--- src/rtl/runner_pkg.sv ---
// runner_pkg: shared coordinate, palette and scheduler-state types plus screen geometry.
package runner_pkg;
  typedef logic [11:0] coord_t;
  typedef logic [1:0] palette_t;
  typedef enum logic [1:0] {IDLE, CLEAR, DRAW, DONE} sched_state_t;
  localparam int SCREEN_W = 800;
  localparam int SCREEN_H = 600;
endpackage

--- src/rtl/rr_arbiter.sv ---
// rr_arbiter: round-robin one-hot arbiter; the pointer moves past the winner on advance.
module rr_arbiter #(
  parameter int N = 4,
  localparam int IW = N > 1 ? $clog2(N) : 1
) (
  input  logic          clk,
  input  logic          rst,
  input  logic [N-1:0]  req,
  input  logic          advance,
  output logic [N-1:0]  grant,
  output logic [IW-1:0] grant_idx
);
  logic [IW-1:0] ptr, idx;
  logic found;
  always_comb begin
    grant = '0;
    grant_idx = '0;
    idx = '0;
    found = 1'b0;
    for (int k = 0; k < N; k++) begin
      idx = IW'((int'(ptr) + k) % N);
      if (!found && req[idx]) begin
        found = 1'b1;
        grant[idx] = 1'b1;
        grant_idx = idx;
      end
    end
  end
  always_ff @(posedge clk or posedge rst)
    if (rst) ptr <= '0;
    else if (advance) ptr <= (grant_idx == IW'(N - 1)) ? '0 : grant_idx + 1'b1;
endmodule

--- src/rtl/frame_write_scheduler.sv ---
// frame_write_scheduler: per-frame framebuffer write-port sequencer (clear sweep, then round-robin draw).
module frame_write_scheduler
  import runner_pkg::*;
#(
  parameter int       NREQ       = 4,
  parameter int       WIDTH      = SCREEN_W,
  parameter int       HEIGHT     = SCREEN_H,
  parameter bit       CLEAR_EN   = 1'b1,
  parameter palette_t BG_PALETTE = 2'd0
) (
  input  logic                  clk_33m,
  input  logic                  rst,
  input  logic                  frame_start,
  input  logic     [NREQ-1:0]   req_valid,
  input  coord_t   [NREQ-1:0]   req_x,
  input  coord_t   [NREQ-1:0]   req_y,
  input  palette_t [NREQ-1:0]   req_palette,
  input  logic     [NREQ-1:0]   req_done,
  output logic     [NREQ-1:0]   req_ready,
  output logic                  frame_go,
  output logic                  write_en,
  output coord_t                write_x,
  output coord_t                write_y,
  output palette_t              write_palette,
  output logic                  busy,
  output logic     [7:0]        overrun_count
);
  localparam int IW = $clog2(NREQ);
  sched_state_t state;
  coord_t cx, cy;
  logic [IW-1:0] gi;
  logic hs, in_bounds, last_x, last_px, all_done;
  rr_arbiter #(.N(NREQ)) u_arb (
    .clk(clk_33m),
    .rst(rst),
    .req(req_valid & {NREQ{state == DRAW}}),
    .advance(hs),
    .grant(req_ready),
    .grant_idx(gi)
  );
  assign hs = |req_ready;
  assign in_bounds = req_x[gi] < coord_t'(WIDTH) && req_y[gi] < coord_t'(HEIGHT);
  assign last_x = cx == coord_t'(WIDTH - 1);
  assign last_px = last_x && cy == coord_t'(HEIGHT - 1);
  assign all_done = &req_done;
  always_ff @(posedge clk_33m or posedge rst)
    if (rst) begin
      state <= IDLE;
      cx <= '0;
      cy <= '0;
      frame_go <= 1'b0;
      write_en <= 1'b0;
      write_x <= '0;
      write_y <= '0;
      write_palette <= '0;
      busy <= 1'b0;
      overrun_count <= '0;
    end else begin
      frame_go <= 1'b0;
      write_en <= 1'b0;
      busy <= state == CLEAR || state == DRAW;
      if (state == CLEAR) begin
        write_en <= 1'b1;
        write_x <= cx;
        write_y <= cy;
        write_palette <= BG_PALETTE;
      end else if (hs) begin
        write_en <= in_bounds;
        if (in_bounds) begin
          write_x <= req_x[gi];
          write_y <= req_y[gi];
          write_palette <= req_palette[gi];
        end
      end
      if (frame_start && (state == CLEAR || state == DRAW))
        overrun_count <= overrun_count + {7'd0, overrun_count != 8'hff};
      if (frame_start) begin
        state <= CLEAR_EN ? CLEAR : DRAW;
        frame_go <= !CLEAR_EN;
        cx <= '0;
        cy <= '0;
      end else if (state == CLEAR) begin
        cx <= last_x ? '0 : cx + 1'b1;
        cy <= last_x ? cy + 1'b1 : cy;
        if (last_px) begin
          state <= DRAW;
          frame_go <= 1'b1;
        end
      end else if (state == DRAW && !frame_go && all_done && !hs) state <= DONE;
    end
endmodule

--- config.mk ---
export PLATFORM = ihp-sg13g2
export DESIGN_NAME = frame_write_scheduler
export DESIGN_NICKNAME = d
export VERILOG_FILES = /design/src/rtl/runner_pkg.sv /design/src/rtl/rr_arbiter.sv /design/src/rtl/frame_write_scheduler.sv
export SDC_FILE = /design/constraint.sdc
export NUM_CORES = 1
export LEC_CHECK = 0
export BUFFER_PORTS_ARGS = -buffer_cell sg13g2_buf_2
export CORE_MARGIN = 17
export CORE_UTILIZATION = 42
export CTS_CLUSTER_DIAMETER = 100
export CTS_CLUSTER_SIZE = 7
export DETAILED_ROUTE_END_ITERATION = 8
export HOLD_SLACK_MARGIN = 0.05
export PLACE_DENSITY = 0.67
export SETUP_SLACK_MARGIN = 0.05
export SYNTH_ARGS = -nofsm -noshare
export SYNTH_HDL_FRONTEND = slang
export SYNTH_SLANG_ARGS = --single-unit
--- constraint.sdc ---
create_clock -name clk_33m -period 5.6 [get_ports clk_33m]
set_clock_uncertainty 0.1 [all_clocks]
set_input_delay 0 -clock clk_33m [delete_from_list [all_inputs] [get_ports clk_33m]]
set_output_delay 0 -clock clk_33m [all_outputs]
set_load 0.03 [all_outputs]
# Word level (Yosys, flattened, before mapping)
# Cells that the tools add are included.
# op_classes
addsub,7
magnitude_cmp,11
n_eq_ne,7
n_mux,58
bitwise_logic,4
reduce_logical,29
# op_table
op,count
12-bit 2-to-1 mux,14
12-bit binary-select mux with 2-bit select,2
2-bit 2-to-1 mux,13
12-bit by 1-bit adder with 12-bit output (second input constant),2
12-bit by 10-bit equality test with 1-bit output (second input constant),2
12-bit by 10-bit less-than comparator with 1-bit output (second input constant),2
1-bit 2-to-1 mux,16
4-bit 2-to-1 mux,4
2-bit by 3-bit less-than comparator with 1-bit output (second input constant),5
1-bit logical AND,13
4-bit bitwise OR,3
8-bit by 1-bit adder with 8-bit output,1
1-bit binary-select mux with 2-bit select,4
1-bit demux with 2-bit select,4
2-bit by 1-bit >= comparator with 1-bit output (second input constant),4
8-bit != test (second input constant),1
2-bit nonzero test,4
2-bit AND reduction,3
1-bit logical NOT,5
2-bit by 1-bit adder with 2-bit output (second input constant),2
2-bit adder (second input constant),2
4-bit AND,1
2-bit binary-select mux with 2-bit select,1
2-bit equality test (second input constant),2
6 further kinds,6
# word_totals
reg_bits,65
inputBits,115
out_inout_bits,41
word_cells,127

# Depth between registers and ports, before layout
# Gate-level depths: netlist of run 1.
# depth
ltp_word,21
ltp_mapped,17
depth_no_buf,10

# Cells and area by module
# A second synthesis of run 1 with hierarchy kept.
# hier_totals
hier_cells,430
area_unflattened_um2,7302.8
# by_module_without_submodules
module,n_inst,cells_per_inst,area_per_inst_um2,seq_area_each_um2
frame_write_scheduler,1,394,6887.4,3086.3
rr_arbiter,1,36,415.4,98.0

# Worst setup path after synthesis of run 1
# OpenSTA, ideal clock, no wires.
# synth_timing
path_kind,reg-to-reg
startpoint,register state[1]
endpoint,register write_y[5]
setup_time_ps,121
arrival_ps,1860
t_required_ps,5379
setup_slack_ps,3519
path_stages_with_launch,15
path_buffers,5
period_less_slack_ps,2081
cell_sequence,dfrbpq_1 buf_8 nor2b_2 buf_8 and3_1 a22oi_1 a21oi_1 buf_4 mux4_1 or3_1 a221oi_1 buf_8 buf_16 a21oi_2 or3_1
# synth_via
elab_chain_cells,20
word_cells_on_any_way,45
classes_between,2 x order compare; 2 x eq/ne; 26 x mux; 4 x bitwise; 11 x reduce/logical
# synth_rtl
item,line,rtl
from (decl),frame_write_scheduler.sv:29,sched_state_t state;
from (signal assigned),frame_write_scheduler.sv:78,state <= CLEAR_EN ? CLEAR : DRAW;
2-bit equality test,frame_write_scheduler.sv:36,".req(req_valid & {NREQ{state == DRAW}}),"
4-bit AND,frame_write_scheduler.sv:36,
1-bit binary-select mux with 2-bit select,rr_arbiter.sv:22,if (!found && req[idx]) begin
1-bit 2-to-1 mux (implied by the code),rr_arbiter.sv:22,
1-bit 2-to-1 mux,rr_arbiter.sv:22,
1-bit logical NOT,rr_arbiter.sv:22,
1-bit logical AND,rr_arbiter.sv:22,
1-bit 2-to-1 mux,rr_arbiter.sv:22,
(+4 left out),n/a,
1-bit logical AND,rr_arbiter.sv:22,
2-bit 2-to-1 mux,rr_arbiter.sv:22,
"12-bit binary-select mux with 2-bit select, on equally long branches","frame_write_scheduler.sv:42, frame_write_scheduler.sv:71",
"12-bit 2-to-1 mux, on equally long branches","frame_write_scheduler.sv:42, frame_write_scheduler.sv:71",
12-bit by 10-bit less-than comparator with 1-bit output,frame_write_scheduler.sv:42,assign in_bounds = req_x[gi] < coord_t'(WIDTH) && req_y[gi] < coord_t'(HEIGHT);
1-bit logical AND,frame_write_scheduler.sv:42,
2-bit nonzero test (no source line),n/a,
2-bit AND reduction (no source line),n/a,
to (signal assigned),frame_write_scheduler.sv:65,write_y <= cy;
to (signal assigned),frame_write_scheduler.sv:71,write_y <= req_y[gi];
to (decl),frame_write_scheduler.sv:23,"output coord_t write_y,"
# Parallel ways exist; a longest one is shown, timed or not. The select of a mux whose other input is x is not followed.
# A chain may end at the register's enable or synchronous reset.

# Worst setup path after layout of run 1
# layout_timing
startpoint,register u_arb.ptr[1]
endpoint,register write_y[0]
# layout_via
elab_chain_cells,18
word_cells_on_any_way,65
classes_between,3 x add/sub; 10 x order compare; 34 x mux; 3 x bitwise; 15 x reduce/logical
# layout_rtl
item,line,rtl
from (decl),rr_arbiter.sv:13,"logic [IW-1:0] ptr, idx;"
from (signal assigned),rr_arbiter.sv:31,else if (advance) ptr <= (grant_idx == IW'(N - 1)) ? '0 : grant_idx + 1'b1;
branches (longest 18 deep; another with 2-bit by 1-bit adder with 2-bit output),n/a,
# Parallel ways; which one is timed is not known. The select of a mux whose other input is x is not followed.

==> run summary, run 1 <==
Route
- total vias in the final route: 4454
- Residual DRC: 0
- Detailed Route Iter0 Violations: 282
- number of vias per cell after detailed routing: 5.971
- detail-routed net length per standard cell: 27.21 um
- count of TritonRoute iterations in the first routing pass: 4
- total detailed-routing wirelength: 20300 um
- count of nets left with antenna violations after detail routing: 0

Power and ir drop
- Worst VDD drop: 1.820 mV
- internal portion of total power: 0.001288 W
- Flop pwr share: 0.418
- Power Dens Cells: 148.5 nW/um^2
- P_leak: 585.2 nW
- NetSw: 0.0003357 W
- portion of total power attributed to the clock network: 0.375
- Sw Share: 0.2067
- portion of total power attributed to combinational logic: 0.207

Floorplanning
- io pins: 156
- total number of tap cells: 0
- initial standard-cell utilization of the core: 0.4363
- die span in x: 175 um
- Die Ht: 175 um
- placement row count: 36
- Core Footprint: 19140 um^2
- die area: 30630 um^2

Min path
- worst min-delay path category: in2reg

Clocking
- Clk Latency, worst-skew pair: 0.29 ns
- number of sinks handled by clock tree synthesis: 65
- CTS clk-pin slew, worst paths: 0.03 ns
- Clock Tree Root: buf_8
- total clock buffers created by CTS: 17
- H-tree lvl count: 4
- clock tree from TritonCTS: built
- maximum clock insertion buffer count: 2

GRT
- global routing usage summed across all routing layers: 0.09073
- GRT overflow: 0
- number of antenna violations at the first check in global routing: 0
- largest net degree at the start of global routing: 17
- first-pass GRT wire length: 31850 um
- via count of the first global-routing pass: 4619

STA
- Fin. Hold Viols: 0
- fraction of the cycle the final worst path needs: 0.6423
- fmax: 278.0 MHz
- number of max-fanout violations in the final report: 1
- transition time at the pin with the least slew margin: 0.7562 ns
- Total Neg Setup Slack: 0 ns
- setup repair after global routing missed its margin: false
- Final Slew Violations: 0
- number of endpoints failing setup at the final stage: 0
- Fin Hold WS: 0.05490 ns
- worst slew slack as a fraction of its limit: 0.6984
- minimum clock period: 3.597 ns

Logic synthesis
- library cell with the largest summed area after synthesis: dfrbpq_1
- Post-Synthesis Cell Area: 8350 um^2
- most frequent cell after synthesis: nand2_1
- Netlist cell types: 33
- top-area cell type share of the netlist area: 0.3814
- Synth Warn #: 1
- nets in the synthesized netlist: 626
- cells after synthesis: 511
- prevailing post-synth register cell: dfrbpq_1
- post-synthesis share of cell area spent on and, or, nand and nor gates: 0.2414
- multiplexer fraction of the synthesized cell area: 0.1160
- main combinational cell family by area after synthesis: simple AND/OR/NAND/NOR gates
- flop and latch count out of synthesis: 65
- post-synthesis compound-gate area fraction: 0.1058
- sequential-to-total area share from yosys stat: 0.3814
- Avg Synthesized Cell Area: 16.34 um^2
- most area-consuming cells after synthesis: dfrbpq_1 38%, mux4_1 11%, nand2_1 5.9%
- most numerous cell types in the synthesized netlist: 68 x nand2_1, 65 x dfrbpq_1, 49 x nand3_1
- xor and xnor fraction of the mapped netlist area: 0.05041

Worst setup path
- Worst Path Max Fanout: 8
- Worst EP arrival: 3.66 ns
- data required time at the worst endpoint: 5.66 ns
- element type at the critical path start: register
- kind of end point of the critical path: register
- kind of critical path: reg2reg

Run
- max-cap check violation count: 0

Run status
- outcome: finished, violations left
- violations in the final reports: fanout limit

Final layout
- Nets: 848
- Antenna Cells: 0
- share of layout cells above drive strength 1: 0.2373
- area added between synthesis and finish: 31.01%
- Final Instance Area: 10940 um^2

Placed design
- cell area after placement: 9406 um^2
- post-DP HPWL: 16280 um
- count of input and output buffers: 155
- GPL Wtd Cong: 0.5385

[registers in the layout, summed over array words and instances, names as in the netlist]
register       cells
cy                12
write_palette      2
cx                12
write_y           12
frame_go           1
u_arb.ptr          2
busy               1
state              2
write_en           1
overrun_count      8
write_x           12
[routing by layer]
metal | part of all wire | wire [um] | global-route usage
Metal3 | 0.42 | 8612 | 0.1358
Metal2 | 0.55 | 11140 | 0.2369
Metal4 | 0.027 | 547 | 0.002353
Metal5 | 0 | 0 | 0
[power groups by stage]
stage / Combinational [W] / Clock, W / Sequential, W
after floorplan: 0.000213 / 0 / 0.000701
after global placement: 0.000288 / 0 / 0.000682
after detailed placement: 0.000292 / 0 / 0.000684
after CTS: 0.000336 / 0.000618 / 0.000679
after global routing: 0.000362 / 0.000638 / 0.000681
final: 0.000337 / 0.000609 / 0.000678
[worst paths after layout]
check / start / to / slack, ns / cells after the start
min: req_y[45] / write_y[9] / 0.05 / 5
min in group asynchronous: rst / overrun_count[4] / 0.24 / 3
max in group asynchronous: rst / write_en / 4.15 / 7
max: u_arb.ptr[1] / write_y[0] / 2.00 / 13
max reg2reg: u_arb.ptr[1] / write_y[0] / 2.00 / 13
min reg2reg: write_y[11] / write_y[11] / 0.19 / 2
[critical path: stages, from the launching register on]
cell	delay, ns
dfrbpq_1	0.17
buf_1	0.13
buf_1	0.16
nand2b_1	0.14
a221oi_1	0.18
nor2_1	0.10
a21oi_1	0.59
buf_1	0.38
buf_1	0.30
buf_1	0.35
mux4_1	0.31
dlygate4sd3_1	0.40
nand4_1	0.06
nand3_1	0.09
[cells by family after synthesis]
kind of cell	after synthesis
AND/OR/NAND/NOR	235
AO/OA/AOI/OAI	80
buffers and inverters	75
flip-flops	65
XOR/XNOR	29
multiplexers	27
[cell type report]
| class | instances | area, um^2 |
|---|---|---|
| clock buffers | 17 | 749.3 |
| inverters | 30 | 163.3 |
| repair buffers | 248 | 2471 |
| multi-input cells | 371 | 4289 |
| flip-flops and latches | 65 | 3184 |
| clock inverters | 15 | 81.65 |
| fillers | 1059 | 8199 |
[placed cells by master, fill, tap and decap left out, drive strengths merged, types with 4 or more instances in the layout]
master         n
a21o          23
a21oi         15
a221oi         9
a22oi          5
and2           6
and4           4
buf          222
dfrbpq        65
dlygate4sd3   43
inv           45
mux4          24
nand2         68
nand2b        14
nand3         49
nand3b         4
nand4          5
nor2          42
nor2b          8
nor3          15
nor4           4
o21ai         28
or2           10
xnor2         18
xor2          11
[stage by stage]
step                std cells  utilization  total power, W  setup slack [ns]
detailed placement        671       0.4915       0.0009763             2.055
floorplan                 511            -       0.0009140             3.519
global placement          671       0.4915       0.0009701             2.249
global route              746       0.5716        0.001681             1.797
CTS                       746       0.5716        0.001633             2.022
finish                    746       0.5716        0.001624             2.003
[timing repair]
item                                   CTS  global route
setup buffers                            0             0
gates resized for setup                  0             0
hold buffers                            43             0
endpoints found under the hold margin   38             0
No activity file was read; power rests on OpenSTA's default activity.
==> run 2, diff against run 1 <==
Clock period 5.6 ns to 3.6 ns, I/O delays scaled along.
==> run summary, run 2 (synthesized netlist as in run 1, its figures left out) <==
Final layout
- share of layout cells above drive strength 1: 0.2363
- area added between synthesis and finish: 31.38%
- most used cells in the layout excluding fill and tap cells: 155 x buf_2, 68 x nand2_1, 65 x dfrbpq_1
- number of standard cells in the layout, taps in and fillers out: 749
- Nets: 851
- Filler Cells Inserted: 1073
- Antenna Cells: 0
- most common cell after layout, fill and taps aside: buf_2
- Final Instance Area: 10970 um^2

STA
- Fin. Hold Viols: 0
- fraction of the cycle the final worst path needs: 0.8839
- number of endpoints failing setup at the final stage: 0
- Final Slew Violations: 0
- setup slack of the critical path after layout: 0.4179 ns
- Total Neg Setup Slack: 0 ns
- number of max-fanout violations in the final report: 1
- fmax: 314.3 MHz
- worst slew slack as a fraction of its limit: 0.7971
- minimum clock period: 3.182 ns
- setup repair after global routing missed its margin: false
- transition time at the pin with the least slew margin: 0.5088 ns

Min path
- worst min-delay path category: in2reg
- Hold Path Cell Cnt: 5

Worst setup path
- kind of cell adding the most delay to the critical path: buffers and inverters
- Worst EP arrival: 3.25 ns
- Worst Path Max Fanout: 8
- critical path, cell by cell: buf_1 > nand2b_1 > a221oi_1 > nor2_1 > a21oi_1 > buf_1 > buf_1 > buf_1 > mux4_1 > dlygate4sd3_1 > nand4_1 > nand3_1
- cell count of the worst reg-to-reg path: 12
- Slowest Stage Delay on Critical Path: 0.41 ns
- Register-to-Register Setup Slack: 0.42 ns
- data required time at the worst endpoint: 3.67 ns
- kind of end point of the critical path: register
- CP max-delay cell: a21oi_1
- kind of critical path: reg2reg
- element type at the critical path start: register
- number of cells on the critical path: 12
- dominant cell type by count on the critical path: buf_1
- Crit path buffers/inverters: 5

Run status
- outcome: finished, violations left
- violations in the final reports: fanout limit

Power and ir drop
- P_leak: 585.0 nW
- Power Dens Cells: 230.9 nW/um^2
- Worst VDD drop: 5.575 mV

Placed design
- GPL Wtd Cong: 0.5459
- worst-case setup slack after placement: 0.6614 ns
- post-DP HPWL: 16250 um
- DP Cell Count: 673
- count of input and output buffers: 155
- cell area after placement: 9420 um^2

Floorplanning
- total number of tap cells: 0
- Core Footprint: 19140 um^2
- Die Ht: 175 um
- die area: 30630 um^2
- placement row count: 36
- io pins: 156
- initial standard-cell utilization of the core: 0.4363
- die span in x: 175 um

Clocking
- total clock buffers created by CTS: 17
- Clk Latency, worst-skew pair: 0.29 ns
- CTS clk-pin slew, worst paths: 0.03 ns
- maximum clock insertion buffer count: 2
- clock tree from TritonCTS: built
- number of sinks handled by clock tree synthesis: 65
- Clock Tree Root: buf_8
- H-tree lvl count: 4

GRT
- GRT overflow: 0
- number of antenna violations at the first check in global routing: 0
- global routing usage summed across all routing layers: 0.09124
- first-pass GRT wire length: 32160 um
- largest net degree at the start of global routing: 17
- via count of the first global-routing pass: 4600

Route
- Detailed Route Iter0 Violations: 238
- detail-routed net length per standard cell: 27.13 um
- total detailed-routing wirelength: 20320 um
- number of vias per cell after detailed routing: 5.957
- count of nets left with antenna violations after detail routing: 0
- count of TritonRoute iterations in the first routing pass: 4
- Residual DRC: 0
- total vias in the final route: 4462

Run
- max-cap check violation count: 0

run 2: where the power goes:
| part | internal (W) | switching (W) | total [W] |
|---|---|---|---|
| combinational | 0.000299 | 0.000225 | 0.000524 |
| clock | 0.000676 | 0.000274 | 0.000951 |
| sequential | 0.00103 | 0.0000305 | 0.00106 |
run 2: through the flow:
stage / hold slack (ns) / utilization / total power (W)
floorplan: 0.09711 / - / 0.001422
global placement: 0.04915 / 0.4922 / 0.001512
detailed placement: 0.05800 / 0.4922 / 0.001520
CTS: 0.05317 / 0.5732 / 0.002548
global route: 0.09083 / 0.5732 / 0.002629
finish: 0.06111 / 0.5732 / 0.002533
run 2: timing repair:
item                      in CTS  in global routing
resized for setup              0                  0
setup buffers                  0                  0
hold endpoints to repair      32                  0
hold buffers                  44                  0
run 2: metal layers:
layer / track usage / wire (um)
Metal5: 0 / 11
Metal4: 0 / 683
Metal3: 0.1331 / 8604
Metal2: 0.2451 / 11020
run 2: layout make-up:
class | count | area, um^2 | area share
flip-flops and latches | 65 | 3184 | 0.2903
inverters | 30 | 163.3 | 0.01489
multi-input cells | 371 | 4289 | 0.3910
clock inverters | 15 | 81.65 | 0.007443
clock buffers | 17 | 749.3 | 0.06831
repair buffers | 251 | 2502 | 0.2281
run 2: final timing paths:
kind | startpoint | to
max | u_arb.ptr[1] | write_y[0]
min | req_y[29] | write_y[5]
max reg2reg | u_arb.ptr[1] | write_y[0]
min reg2reg | overrun_count[5] | overrun_count[5]
max in group asynchronous | rst | write_y[6]
min in group asynchronous | rst | cx[5]
run 2: worst min-delay path: stages:
cell,delay [ns]
buf_2,0.05
o21ai_1,0.04
nand3_1,0.06
and4_1,0.16
or3_1,0.08
==> run 3, diff against run 2 <==
Clock period 3.6 ns to 3.7 ns, I/O delays scaled along.
==> run summary, run 3 (synthesized netlist as in run 1, its figures left out) <==
Run status
- outcome: finished, violations left
- violations in the final reports: fanout limit

Route
- total vias in the final route: 4466
- Detailed Route Iter0 Violations: 301
- total routed wire length on the Metal2 layer: 11280 um
- Residual DRC: 0
- Metal3 routed wirelength: 8449 um
- total detailed-routing wirelength: 20590 um
- uppermost metal layer occupied by signal nets: Metal5
- detail-routed net length per standard cell: 27.64 um
- count of nets left with antenna violations after detail routing: 0
- Metal4 WL post-DR: 836 um
- count of TritonRoute iterations in the first routing pass: 5
- number of vias per cell after detailed routing: 5.995

Worst setup path
- dominant cell type by count on the critical path: buf_1
- element type at the critical path start: register
- Slowest Stage Delay on Critical Path: 0.40 ns
- Crit. Startpoint: u_arb.ptr[1]
- kind of critical path: reg2reg
- CP max-delay cell: dlygate4sd3_1
- kind of end point of the critical path: register
- critical path, cell by cell: buf_1 > buf_1 > nand3b_1 > o21ai_1 > a22oi_1 > a21oi_1 > buf_2 > buf_1 > buf_1 > buf_1 > mux4_1 > dlygate4sd3_1 > nand3_1 > nand3_1
- Reg2Reg Launch Point: u_arb.ptr[1]
- Crit path buffers/inverters: 7
- Worst EP arrival: 3.27 ns
- data required time at the worst endpoint: 3.76 ns
- kind of cell adding the most delay to the critical path: buffers and inverters
- Worst Path Max Fanout: 8

Run
- max-cap check violation count: 0

Final layout
- area added between synthesis and finish: 30.83%
- Antenna Cells: 0
- Nets: 847
- most used cells in the layout excluding fill and tap cells: 156 x buf_2, 68 x nand2_1, 65 x dfrbpq_1
- share of layout cells above drive strength 1: 0.2389
- most common cell after layout, fill and taps aside: buf_2

Power and ir drop
- Sw Share: 0.2102
- Worst VDD drop: 2.608 mV
- NetSw: 0.0005187 W
- portion of total power attributed to the clock network: 0.375
- Flop pwr share: 0.417
- Pwr Total: 0.002468 W
- internal portion of total power: 0.001948 W
- P_leak: 592.8 nW
- portion of total power attributed to combinational logic: 0.208
- Power Dens Cells: 225.9 nW/um^2

STA
- setup repair after global routing missed its margin: false
- fmax: 311.0 MHz
- Fin. Hold Viols: 0
- Total Neg Setup Slack: 0 ns
- fraction of the cycle the final worst path needs: 0.8690
- Final Slew Violations: 0
- number of max-fanout violations in the final report: 1
- transition time at the pin with the least slew margin: 0.4555 ns
- number of endpoints failing setup at the final stage: 0
- worst slew slack as a fraction of its limit: 0.8184
- minimum clock period: 3.215 ns

Placed design
- GPL Wtd Cong: 0.5654
- post-DP HPWL: 16470 um
- count of input and output buffers: 155

Floorplanning
- Die Ht: 175 um
- initial standard-cell utilization of the core: 0.4363
- die span in x: 175 um
- die area: 30630 um^2
- placement row count: 36
- io pins: 156
- total number of tap cells: 0
- Core Footprint: 19140 um^2

GRT
- via count of the first global-routing pass: 4585
- first-pass GRT wire length: 32070 um
- GRT overflow: 0
- global routing usage summed across all routing layers: 0.09144
- largest net degree at the start of global routing: 17
- number of antenna violations at the first check in global routing: 0

Clocking
- clock tree from TritonCTS: built
- post-CTS repair timing setup buffer count: 0
- CTS clk-pin slew, worst paths: 0.03 ns
- Clk Latency, worst-skew pair: 0.30 ns
- Clock Tree Root: buf_8
- maximum clock insertion buffer count: 2
- H-tree lvl count: 4
- number of sinks handled by clock tree synthesis: 65
- total clock buffers created by CTS: 17

Min path
- startpoint of the worst hold path: req_y[45]
- worst min-delay path category: in2reg

[run 3: cell types whose count changed in the layout (fill, tap and decap cells not counted), sizes merged]
cell | before | now
dlygate4sd3 | 44 | 42
buf | 224 | 222
[run 3: layer usage]
| metal | vias up | GRT usage |
|---|---|---|
| Metal3 | 145 | 0.1333 |
| Metal4 | 4 | 0.001176 |
| Metal5 | - | 0 |
| Metal2 | 2019 | 0.2445 |
| Metal1 | 2298 | - |
[run 3: timing repair]
item                                   CTS  global route
hold buffers                            42             0
resized for setup                        0             0
endpoints found under the hold margin   34             0
[run 3: final cells by class]
cell class / count / area, um^2
Fill cell: 1025 / 8214
Clock buffer: 17 / 749.3
Clock inverter: 15 / 81.65
Inverter: 30 / 163.3
Timing Repair Buffer: 247 / 2457
Multi-Input combinational cell: 371 / 4289
Sequential cell: 65 / 3184
[run 3: worst min-delay path, cell delays in order]
cell     delay [ns]
buf_2          0.06
mux2_1         0.11
o21ai_1        0.09
a21o_1         0.10
o21ai_1        0.05
[run 3: path summary, 6_finish.rpt]
path / to / slack (ns) / cells past startpoint
min in group asynchronous: cx[7] / 0.29 / 3
setup / recovery: write_x[3] / 0.48 / 14
setup reg to reg: write_x[3] / 0.48 / 14
hold / removal: write_y[9] / 0.07 / 5
max in group asynchronous: write_palette[1] / 2.48 / 6
hold reg to reg: write_y[10] / 0.19 / 2
[run 3: through the flow]
step	instance area [um^2]	std cells	hold slack [ns]	setup slack (ns)	util
3_3_place_gp	9408	671	0.08549	0.9421	0.4916
3_5_place_dp	9408	671	0.09102	0.7440	0.4916
2_1_floorplan	8350	511	0.09711	1.619	-
6_report	10920	745	0.06913	0.4846	0.5708
5_1_grt	10920	745	0.1063	0.2654	0.5708
4_1_cts	10920	745	0.05267	0.5197	0.5708
[run 3: power groups by stage]
stage	sequential [W]	clock, W	combinational (W)
3_3_place_gp	0.00103	0	0.000439
4_1_cts	0.00103	0.000939	0.000511
3_5_place_dp	0.00104	0	0.000445
6_report	0.00103	0.000925	0.000513
5_1_grt	0.00103	0.000975	0.000550
2_1_floorplan	0.00106	0	0.000323
